`config.mk`:
```
export PLATFORM = asap7
export DESIGN_NAME = matmul_seq_ctrl
export DESIGN_NICKNAME = d
export VERILOG_FILES = /design/src/rtl/matmul_seq_ctrl.sv
export SDC_FILE = /design/constraint.sdc
export NUM_CORES = 1
export LEC_CHECK = 0
export BUFFER_PORTS_ARGS = -buffer_cell BUFx4_ASAP7_75t_R
export CAP_MARGIN = 10
export CORE_MARGIN = 1
export CORE_UTILIZATION = 55
export CORNER = TC
export CTS_CLUSTER_SIZE = 24
export DETAILED_ROUTE_END_ITERATION = 7
export GPL_ROUTABILITY_DRIVEN = 0
export GPL_TIMING_DRIVEN = 0
export PLACE_DENSITY = 0.8
export SLEW_MARGIN = 25
export SYNTH_ARGS = -nofsm -noshare
export SYNTH_HDL_FRONTEND = slang
export SYNTH_SLANG_ARGS = --single-unit
```
`constraint.sdc`:
```
# times in ps, capacitances in fF
create_clock -name clk -period 1420 [get_ports clk]
set_input_delay 71 -clock clk [delete_from_list [all_inputs] [get_ports clk]]
set_output_delay 71 -clock clk [all_outputs]
set_load 0.5 [all_outputs]
```
`src/rtl/matmul_seq_ctrl.sv`:
```
// Sequencer for C = A x B using one multiply-accumulate unit; elements are produced in row-major order.
// Define MATMUL_SAT_EN to clamp c_wdata to 2^bitlength-1 instead of truncating it modulo 2^bitlength.
module matmul_seq_ctrl #(
    parameter  int bitlength = 8,
    parameter  int M1_D1     = 4,
    parameter  int M1_D2     = 2,
    parameter  int M2_D2     = 3,
    localparam int RW        = (M1_D1 > 1) ? $clog2(M1_D1) : 1,
    localparam int KW        = (M1_D2 > 1) ? $clog2(M1_D2) : 1,
    localparam int CW        = (M2_D2 > 1) ? $clog2(M2_D2) : 1
) (
    input  logic                 clk,
    input  logic                 rst_n,
    input  logic                 start,
    input  logic                 stall,
    output logic [RW-1:0]        a_row,
    output logic [KW-1:0]        a_col,
    input  logic [bitlength-1:0] a_rdata,
    output logic [KW-1:0]        b_row,
    output logic [CW-1:0]        b_col,
    input  logic [bitlength-1:0] b_rdata,
    output logic                 c_we,
    output logic [RW-1:0]        c_row,
    output logic [CW-1:0]        c_col,
    output logic [bitlength-1:0] c_wdata,
    output logic                 busy,
    output logic                 done
);

    // state | meaning
    // IDLE  | waiting for start, all outputs 0
    // MAC   | accumulating A[i][k]*B[k][j], one k per cycle
    // WRITE | C[i][j] = acc presented with c_we for one cycle
    // DONE  | one-cycle done pulse, start ignored
    typedef enum logic [1:0] {IDLE, MAC, WRITE, DONE} state_t;

    localparam int AW = 2*bitlength + $clog2(M1_D2);
    localparam logic [RW-1:0] I_LAST = RW'(M1_D1 - 1);
    localparam logic [KW-1:0] K_LAST = KW'(M1_D2 - 1);
    localparam logic [CW-1:0] J_LAST = CW'(M2_D2 - 1);

    state_t                 state_q, state_d;
    logic [RW-1:0]          i_q, i_d;
    logic [CW-1:0]          j_q, j_d;
    logic [KW-1:0]          k_q, k_d;
    logic [AW-1:0]          acc_q, acc_d;
    logic [2*bitlength-1:0] prod;
    logic [bitlength-1:0]   c_val;

    assign prod = a_rdata * b_rdata;

`ifdef MATMUL_SAT_EN
    assign c_val = (acc_q[AW-1:bitlength] != '0) ? {bitlength{1'b1}} : acc_q[bitlength-1:0];
`else
    assign c_val = acc_q[bitlength-1:0];
`endif

    always_ff @(posedge clk or negedge rst_n) begin
        if (!rst_n) begin
            state_q <= IDLE;
            i_q     <= '0;
            j_q     <= '0;
            k_q     <= '0;
            acc_q   <= '0;
        end else begin
            state_q <= state_d;
            i_q     <= i_d;
            j_q     <= j_d;
            k_q     <= k_d;
            acc_q   <= acc_d;
        end
    end

    always_comb begin
        state_d = state_q;
        i_d     = i_q;
        j_d     = j_q;
        k_d     = k_q;
        acc_d   = acc_q;
        a_row   = '0;
        a_col   = '0;
        b_row   = '0;
        b_col   = '0;
        c_we    = 1'b0;
        c_row   = '0;
        c_col   = '0;
        c_wdata = '0;
        done    = 1'b0;
        busy    = (state_q != IDLE);

        unique case (state_q)
            IDLE: begin
                if (start && !stall) begin
                    state_d = MAC;
                    i_d     = '0;
                    j_d     = '0;
                    k_d     = '0;
                end
            end
            MAC: begin
                a_row = i_q;
                a_col = k_q;
                b_row = k_q;
                b_col = j_q;
                if (!stall) begin
                    acc_d = (k_q == '0) ? AW'(prod) : acc_q + AW'(prod);
                    if (k_q == K_LAST) begin
                        k_d     = '0;
                        state_d = WRITE;
                    end else begin
                        k_d = k_q + 1'b1;
                    end
                end
            end
            WRITE: begin
                c_row   = i_q;
                c_col   = j_q;
                c_wdata = c_val;
                c_we    = !stall;
                if (!stall) begin
                    state_d = MAC;
                    if (j_q == J_LAST) begin
                        j_d = '0;
                        if (i_q == I_LAST) begin
                            i_d     = '0;
                            state_d = DONE;
                        end else begin
                            i_d = i_q + 1'b1;
                        end
                    end else begin
                        j_d = j_q + 1'b1;
                    end
                end
            end
            DONE: begin
                done = !stall;
                if (!stall) state_d = IDLE;
            end
            default: state_d = IDLE;
        endcase
    end

endmodule

```
==> results of run 1 <==
flip-flops by register name, indices dropped and copies added (netlist names):
name,flops
j_q,2
k_q,1
acc_q,8
i_q,2
state_q,2
critical path, cell delays in order:
cell and delay [ps]:
BUFx4 23, BUFx3 28, AND2x2 29, MAJx2 33, FAx1 71, XNOR2x1 39, FAx1 57, INVx1 20
FAx1 88, FAx1 53, FAx1 31, XOR2x2 42, AND2x2 20, XNOR2x2 35, XNOR2x2 30, XNOR2x1 22
OA21x2 22
placed cells by master (no fill, tap or decap), drive strengths merged, types with 6 or more instances in the layout:
| cell | n |
|---|---|
| OR3 | 6 |
| AO21 | 10 |
| XNOR2 | 24 |
| XOR2 | 9 |
| OA21 | 11 |
| DFFASRHQN | 15 |
| TIEHI | 15 |
| AND3 | 17 |
| BUF | 54 |
| NOR2 | 13 |
| NAND2 | 25 |
| FA | 17 |
| INV | 32 |
| AND2 | 31 |
power by group through the flow:
| stage | Clock (µW) | Sequential (µW) | Combinational, µW |
|---|---|---|---|
| after floorplan | 0 | 26.0 | 80.1 |
| after global placement | 0 | 26.5 | 95.6 |
| after detailed placement | 0 | 26.6 | 97.5 |
| after CTS | 9.44 | 26.2 | 97.6 |
| after global routing | 9.81 | 26.7 | 102 |
| final | 9.39 | 26.2 | 96.8 |
logic make-up (layout without fill, tap and decap cells):
logic type               Yosys count  count (layout)  synth area share, %
AO/OA/AOI/OAI                     35              35                12.29
XOR/XNOR                          33              33                18.05
adder cells (fa/ha/maj)           20              20                12.72
buffers and inverters             45              86                9.025
flip-flops                        15              15                18.72
other                              1              15               0.1440
AND/OR/NAND/NOR                   95              95                29.04
worst max-delay path by stage:
stage | from | to | slack [ps] | cells past startpoint
final | a_rdata[0] | acc_q[7] | 732 | 17
after detailed placement | a_rdata[0] | acc_q[7] | 680 | 17
after global placement | a_rdata[0] | acc_q[7] | 687 | 17
after floorplan | a_rdata[1] | acc_q[7] | 729 | 18
after global routing | a_rdata[0] | acc_q[7] | 710 | 17
after CTS | a_rdata[0] | acc_q[7] | 728 | 17
cell usage after synthesis (2+ instances only):
master,number,area [µm²]
OR4x1,2,0.2041
OR3x1,6,0.5249
AOI21x1,3,0.3499
FAx1,17,3.470
OAI21x1,5,0.5832
NAND2x2,4,0.5832
AND2x2,28,2.449
XNOR2x1,10,1.750
DFFASRHQNx1,15,5.686
XOR2x1,3,0.5249
BUFx2,8,0.5832
AND2x4,3,0.4374
INVx1,32,1.400
OA21x2,11,1.123
MAJx2,3,0.3937
XNOR2x2,14,2.245
NAND2x1,21,1.837
XOR2x2,6,0.9623
AND3x1,16,1.400
OA211x2,3,0.3499
AO21x1,10,0.8748
NOR2x1,12,1.050
BUFx6f,2,0.2916
per-layer routing:
metal  share of wire [%]  vias to the layer above  GRT usage, %
M7                     0                        -             0
M5                   2.2                        0         2.240
M1                     -                      801             -
M6                     0                        0             0
M4                    11                       12         2.655
M2                    34                     1101         15.33
M3                    52                      105         16.58
layout make-up:
class | instances | area (µm²) | share of cell area (%)
Inverter | 32 | 1.400 | 3.808
Tap cell | 54 | 1.575 | 4.284
Sequential cell | 15 | 5.686 | 15.47
Buffer | 13 | 1.341 | 3.649
Multi-Input combinational cell | 183 | 21.90 | 59.58
Timing Repair Buffer | 37 | 3.776 | 10.27
Tie cell | 15 | 0.6561 | 1.785
Clock buffer | 4 | 0.4228 | 1.150
metrics by stage:
stage | setup WS [ps] | std cells | hold WS, ps | cell area, µm² | util (%)
finish | 731.9 | 353 | 23.72 | 36.76 | 68.15
CTS | 727.8 | 353 | 23.71 | 36.76 | 68.15
global route | 710.4 | 353 | 22.82 | 36.76 | 68.15
floorplan | 728.9 | 258 | 49.84 | 30.98 | -
global placement | 687.2 | 349 | 57.95 | 36.33 | 67.37
detailed placement | 679.6 | 349 | 58.25 | 36.33 | 67.37
==> impl_metrics.toml, run 1 <==
[clocking]
cts_buffers = 3
path_clk_slew_ps = 30
cts_setup_buffers = 0
cts_tree = "built"
ctsHoldBuffers = 0
cts_buffer_depth = 2
cts_root_buffer = "BUFx2"
clk_latency_ps = 44
cts.sinks = 15
cts_max_level = 1
cts_resized = 0

[setup_path]
cp.required_ps = 1449
cp_max_fo = 10
arrival_ps = 717
reg2reg_depth = 16
r2r-start = "acc_q[0]"
worst_setup_path_end_kind = "flop"
reg2reg_slack_ps = 926
crit_type = "input pin to flop"
r2r-end = "acc_q[7]"
start_kind = "input pin"

[floorplan]
core_um2 = 53.93
io_pins = 41
die_w_um = 9.430
rows = 27
die_height_um = 9.430
start_util_pct = 56.31
die-area_um2 = 88.92

[layout]
nFillCells = 301
layout-drive-gt1-share_pct = 43.14
syn_to_final_growth_pct = 21.03
fin_nets = 337
diodes = 0

[power]
p_per_area_nw_per_um2 = 3600
cellLeakagePower_uw = 0.02838
pwr-share-comb_pct = 73.1
irDropWorstVdd_mv = 0.7501
power_frac_clock_pct = 7.1
switching_power_uw = 55.92
p_int_uw = 76.37
p_sw_share_pct = 42.26
power_uw = 132.3
power_frac_seq_pct = 19.8

[sta]
period_share_pct = 48.46
fin_skew_ps = 3.761
finalHoldViolCount = 0
rsz0062_at_grt = "false"
finalSetupViolations = 0
max-slew-margin-rel_pct = 69.14
report.final.slew_viol_count = 0
fin_tns_setup_ps = 0
min_period_ps = 688.1
max_slew.worst_pin.slew_ps = 98.75
max_freq_ghz = 1.453

[placement]
post-dp-hpwl_um = 435.5
port-buffer-count = 37

[yosys]
ys_seq_area_share_pct = 18.72
avgSynthCellArea_um2 = 0.1245
ys_warn_count = 1
synthArstFlopShare_pct = 100.0
synth_cell_type_count = 33
synth_flop_cell = "DFFASRHQNx1"
ys_seq_elements = 15
synth_cells = 244
syn-cell-area_um2 = 30.37

[status]
status = "completed"

[drt]
wl_per_cell_um = 1.433
m3_length_um = 264
wl_m2_um = 173
vias = 2019
ant_nets = 0
first_iter_violations = 12
m4WireLength_um = 57
first_pass_iters = 4
drt-total-wl_um = 506
drc = 0
vias_per_cell = 5.720

[run]
max-cap-violations = 0

[hold_path]
hold_path.class = "input pin to async pin"

[global_route]
grt_usage_pct = 7.635
grt_max_degree = 16
grt_pass1_vias = 2000
grt_overflow = 0
grt_pass1_wl_um = 868
Note: power is estimated with default switching activity, not from simulation.
==> run 2, diff against run 1 <==
==> constraint.sdc (replaced) <==
# times in ps, capacitances in fF
create_clock -name clk -period 650 [get_ports clk]
set_input_delay 32.5 -clock clk [delete_from_list [all_inputs] [get_ports clk]]
set_output_delay 32.5 -clock clk [all_outputs]
set_load 0.5 [all_outputs]
==> run 2 against run 1 <==
Against the previous run:
- die area unchanged
- utilization increased by 0.38 points
- via count down 2.3%
- first-iteration DRC count rose to 2.6 times the previous value
- count of clock-buffer cells in the layout stayed put
- clock power grew 55%
- sequential cell count stayed put
- clock skew fell by 0.65 ps
- total power rose by 120%
- worst setup slack worse by 690 ps
- combinational power rose by 120%
- hold slack got worse by 21 ps
- largest cell class unchanged
- highest routed layer unchanged
==> impl_metrics.toml, run 2 (same netlist as run 1, synthesis figures left out) <==
[status]
status = "completed"

[floorplan]
core_um2 = 53.93
io_pins = 41
start_util_pct = 56.31
rows = 27
die_w_um = 9.430
die_height_um = 9.430
die-area_um2 = 88.92

[setup_path]
start_kind = "input pin"
arrival_ps = 633
path_cells = "BUFx4 > BUFx3 > AND3x1 > FAx1 > XOR2x2 > FAx1 > INVx1 > FAx1 > INVx1 > FAx1 > BUFx3 > FAx1 > FAx1 > XOR2x2 > AND2x2 > XNOR2x2 > XNOR2x2 > XNOR2x1 > OA21x2"
cp.required_ps = 676
max_stage_delay_ps = 69
crit_type = "input pin to flop"
crit_family = "adder cells"
crit_path_top_delay_cell = "FAx1"
cp_max_fo = 10
worst_path_most_repeated_cell = "FAx1"
crit_buf_inv = 5
worst_setup_path_end_kind = "flop"

[placement]
placed_area_um2 = 36.33
port-buffer-count = 37
place_ws_ps = -37.93
post-dp-hpwl_um = 415.7

[drt]
drt-total-wl_um = 480
vias_per_cell = 5.527
first_pass_iters = 3
first_iter_violations = 31
vias = 1973
ant_nets = 0
drc = 0
wl_per_cell_um = 1.345

[power]
switching_power_uw = 120.8
power_frac_clock_pct = 5.1
power_uw = 288.0
pwr-share-comb_pct = 75.0
p_int_uw = 167.2
p_sw_share_pct = 41.95
irDropWorstVdd_mv = 1.640
cellLeakagePower_uw = 0.02852
power_frac_seq_pct = 19.9
p_per_area_nw_per_um2 = 7793

[clocking]
path_clk_slew_ps = 26
cts_tree = "built"
clk_latency_ps = 43
cts_buffer_depth = 2
cts_buffers = 3
cts_max_level = 1
cts.sinks = 15
cts_root_buffer = "BUFx2"

[sta]
setup_ws_ps = 43.71
fin_skew_ps = 3.112
finalHoldViolCount = 0
max-slew-margin-rel_pct = 76.00
fin_tns_setup_ps = 0
period_share_pct = 93.28
report.final.slew_viol_count = 0
max_slew.worst_pin.slew_ps = 76.81
hold_ws_ps = 2.787
min_period_ps = 606.3
max_freq_ghz = 1.649
rsz0062_at_grt = "false"
finalSetupViolations = 0

[run]
max-cap-violations = 0

[layout]
layout-drive-gt1-share_pct = 43.89
regMostFlops = "acc_q"
syn_to_final_growth_pct = 21.70
design_area_um2 = 36.96
largest_reg_flops = 8
layout_commonest_cell = "BUFx4"
final_cell_mix = "BUFx4, INVx1, AND2x2"
diodes = 0
fin_nets = 341

[global_route]
grt_pass1_wl_um = 844
grt_overflow = 0
grt_usage_pct = 7.310
grt_max_degree = 16
grt_pass1_vias = 1969

[hold_path]
hold_path.class = "input pin to async pin"
## run 2: cell count changes in the layout (fill, tap and decap cells not counted), sizes merged
cell	change
BUF	+4
## run 2: power by group through the flow
| stage | logic [µW] | registers, µW | clock network, µW |
|---|---|---|---|
| floorplan | 175 | 56.8 | 0 |
| global placement | 208 | 57.9 | 0 |
| detailed placement | 210 | 58.3 | 0 |
| CTS | 211 | 57.4 | 15.1 |
| global route | 227 | 58.3 | 16.0 |
| finish | 216 | 57.2 | 14.6 |
## run 2: per-layer routing
metal / global-route usage [%] / up-vias / wire, µm
M1: - / 808 / -
M2: 15.28 / 1066 / 176
M3: 15.66 / 87 / 244
M4: 2.236 / 12 / 48
M5: 2.093 / 0 / 11
M6: 0 / 0 / 0
M7: 0 / - / 0
## run 2: cell type report
type	count	area, µm²
Multi-Input combinational cell	183	21.90
Fill cell	315	16.97
Sequential cell	15	5.686
Timing Repair Buffer	41	4.112
Tap cell	54	1.575
Inverter	32	1.400
Buffer	13	1.341
Tie cell	15	0.6561
Clock buffer	4	0.2916
## run 2: what timing repair did
action                                 in CTS  in global routing
hold buffers                                1                  0
endpoints found under the hold margin      15                  0
setup buffers                               0                  3
resized for setup                           0                  0
setup endpoints to repair                   0                  1
## run 2: worst paths after layout
path | from | to | slack (ps) | cells past startpoint
setup / recovery | a_rdata[0] | acc_q[7] | 44 | 19
hold / removal | rst_n | i_q[0] | 3 | 2
setup reg to reg | acc_q[0] | acc_q[7] | 157 | 16
hold reg to reg | acc_q[3] | acc_q[3] | 56 | 1
max in group asynchronous | rst_n | acc_q[2] | 630 | 2
min in group clk | stall | state_q[1] | 40 | 4
## run 2: stage by stage
step	utilization, %	cells
2_1_floorplan	-	258
3_3_place_gp	67.37	349
3_5_place_dp	67.37	349
4_1_cts	68.05	354
5_1_grt	68.53	357
6_report	68.53	357
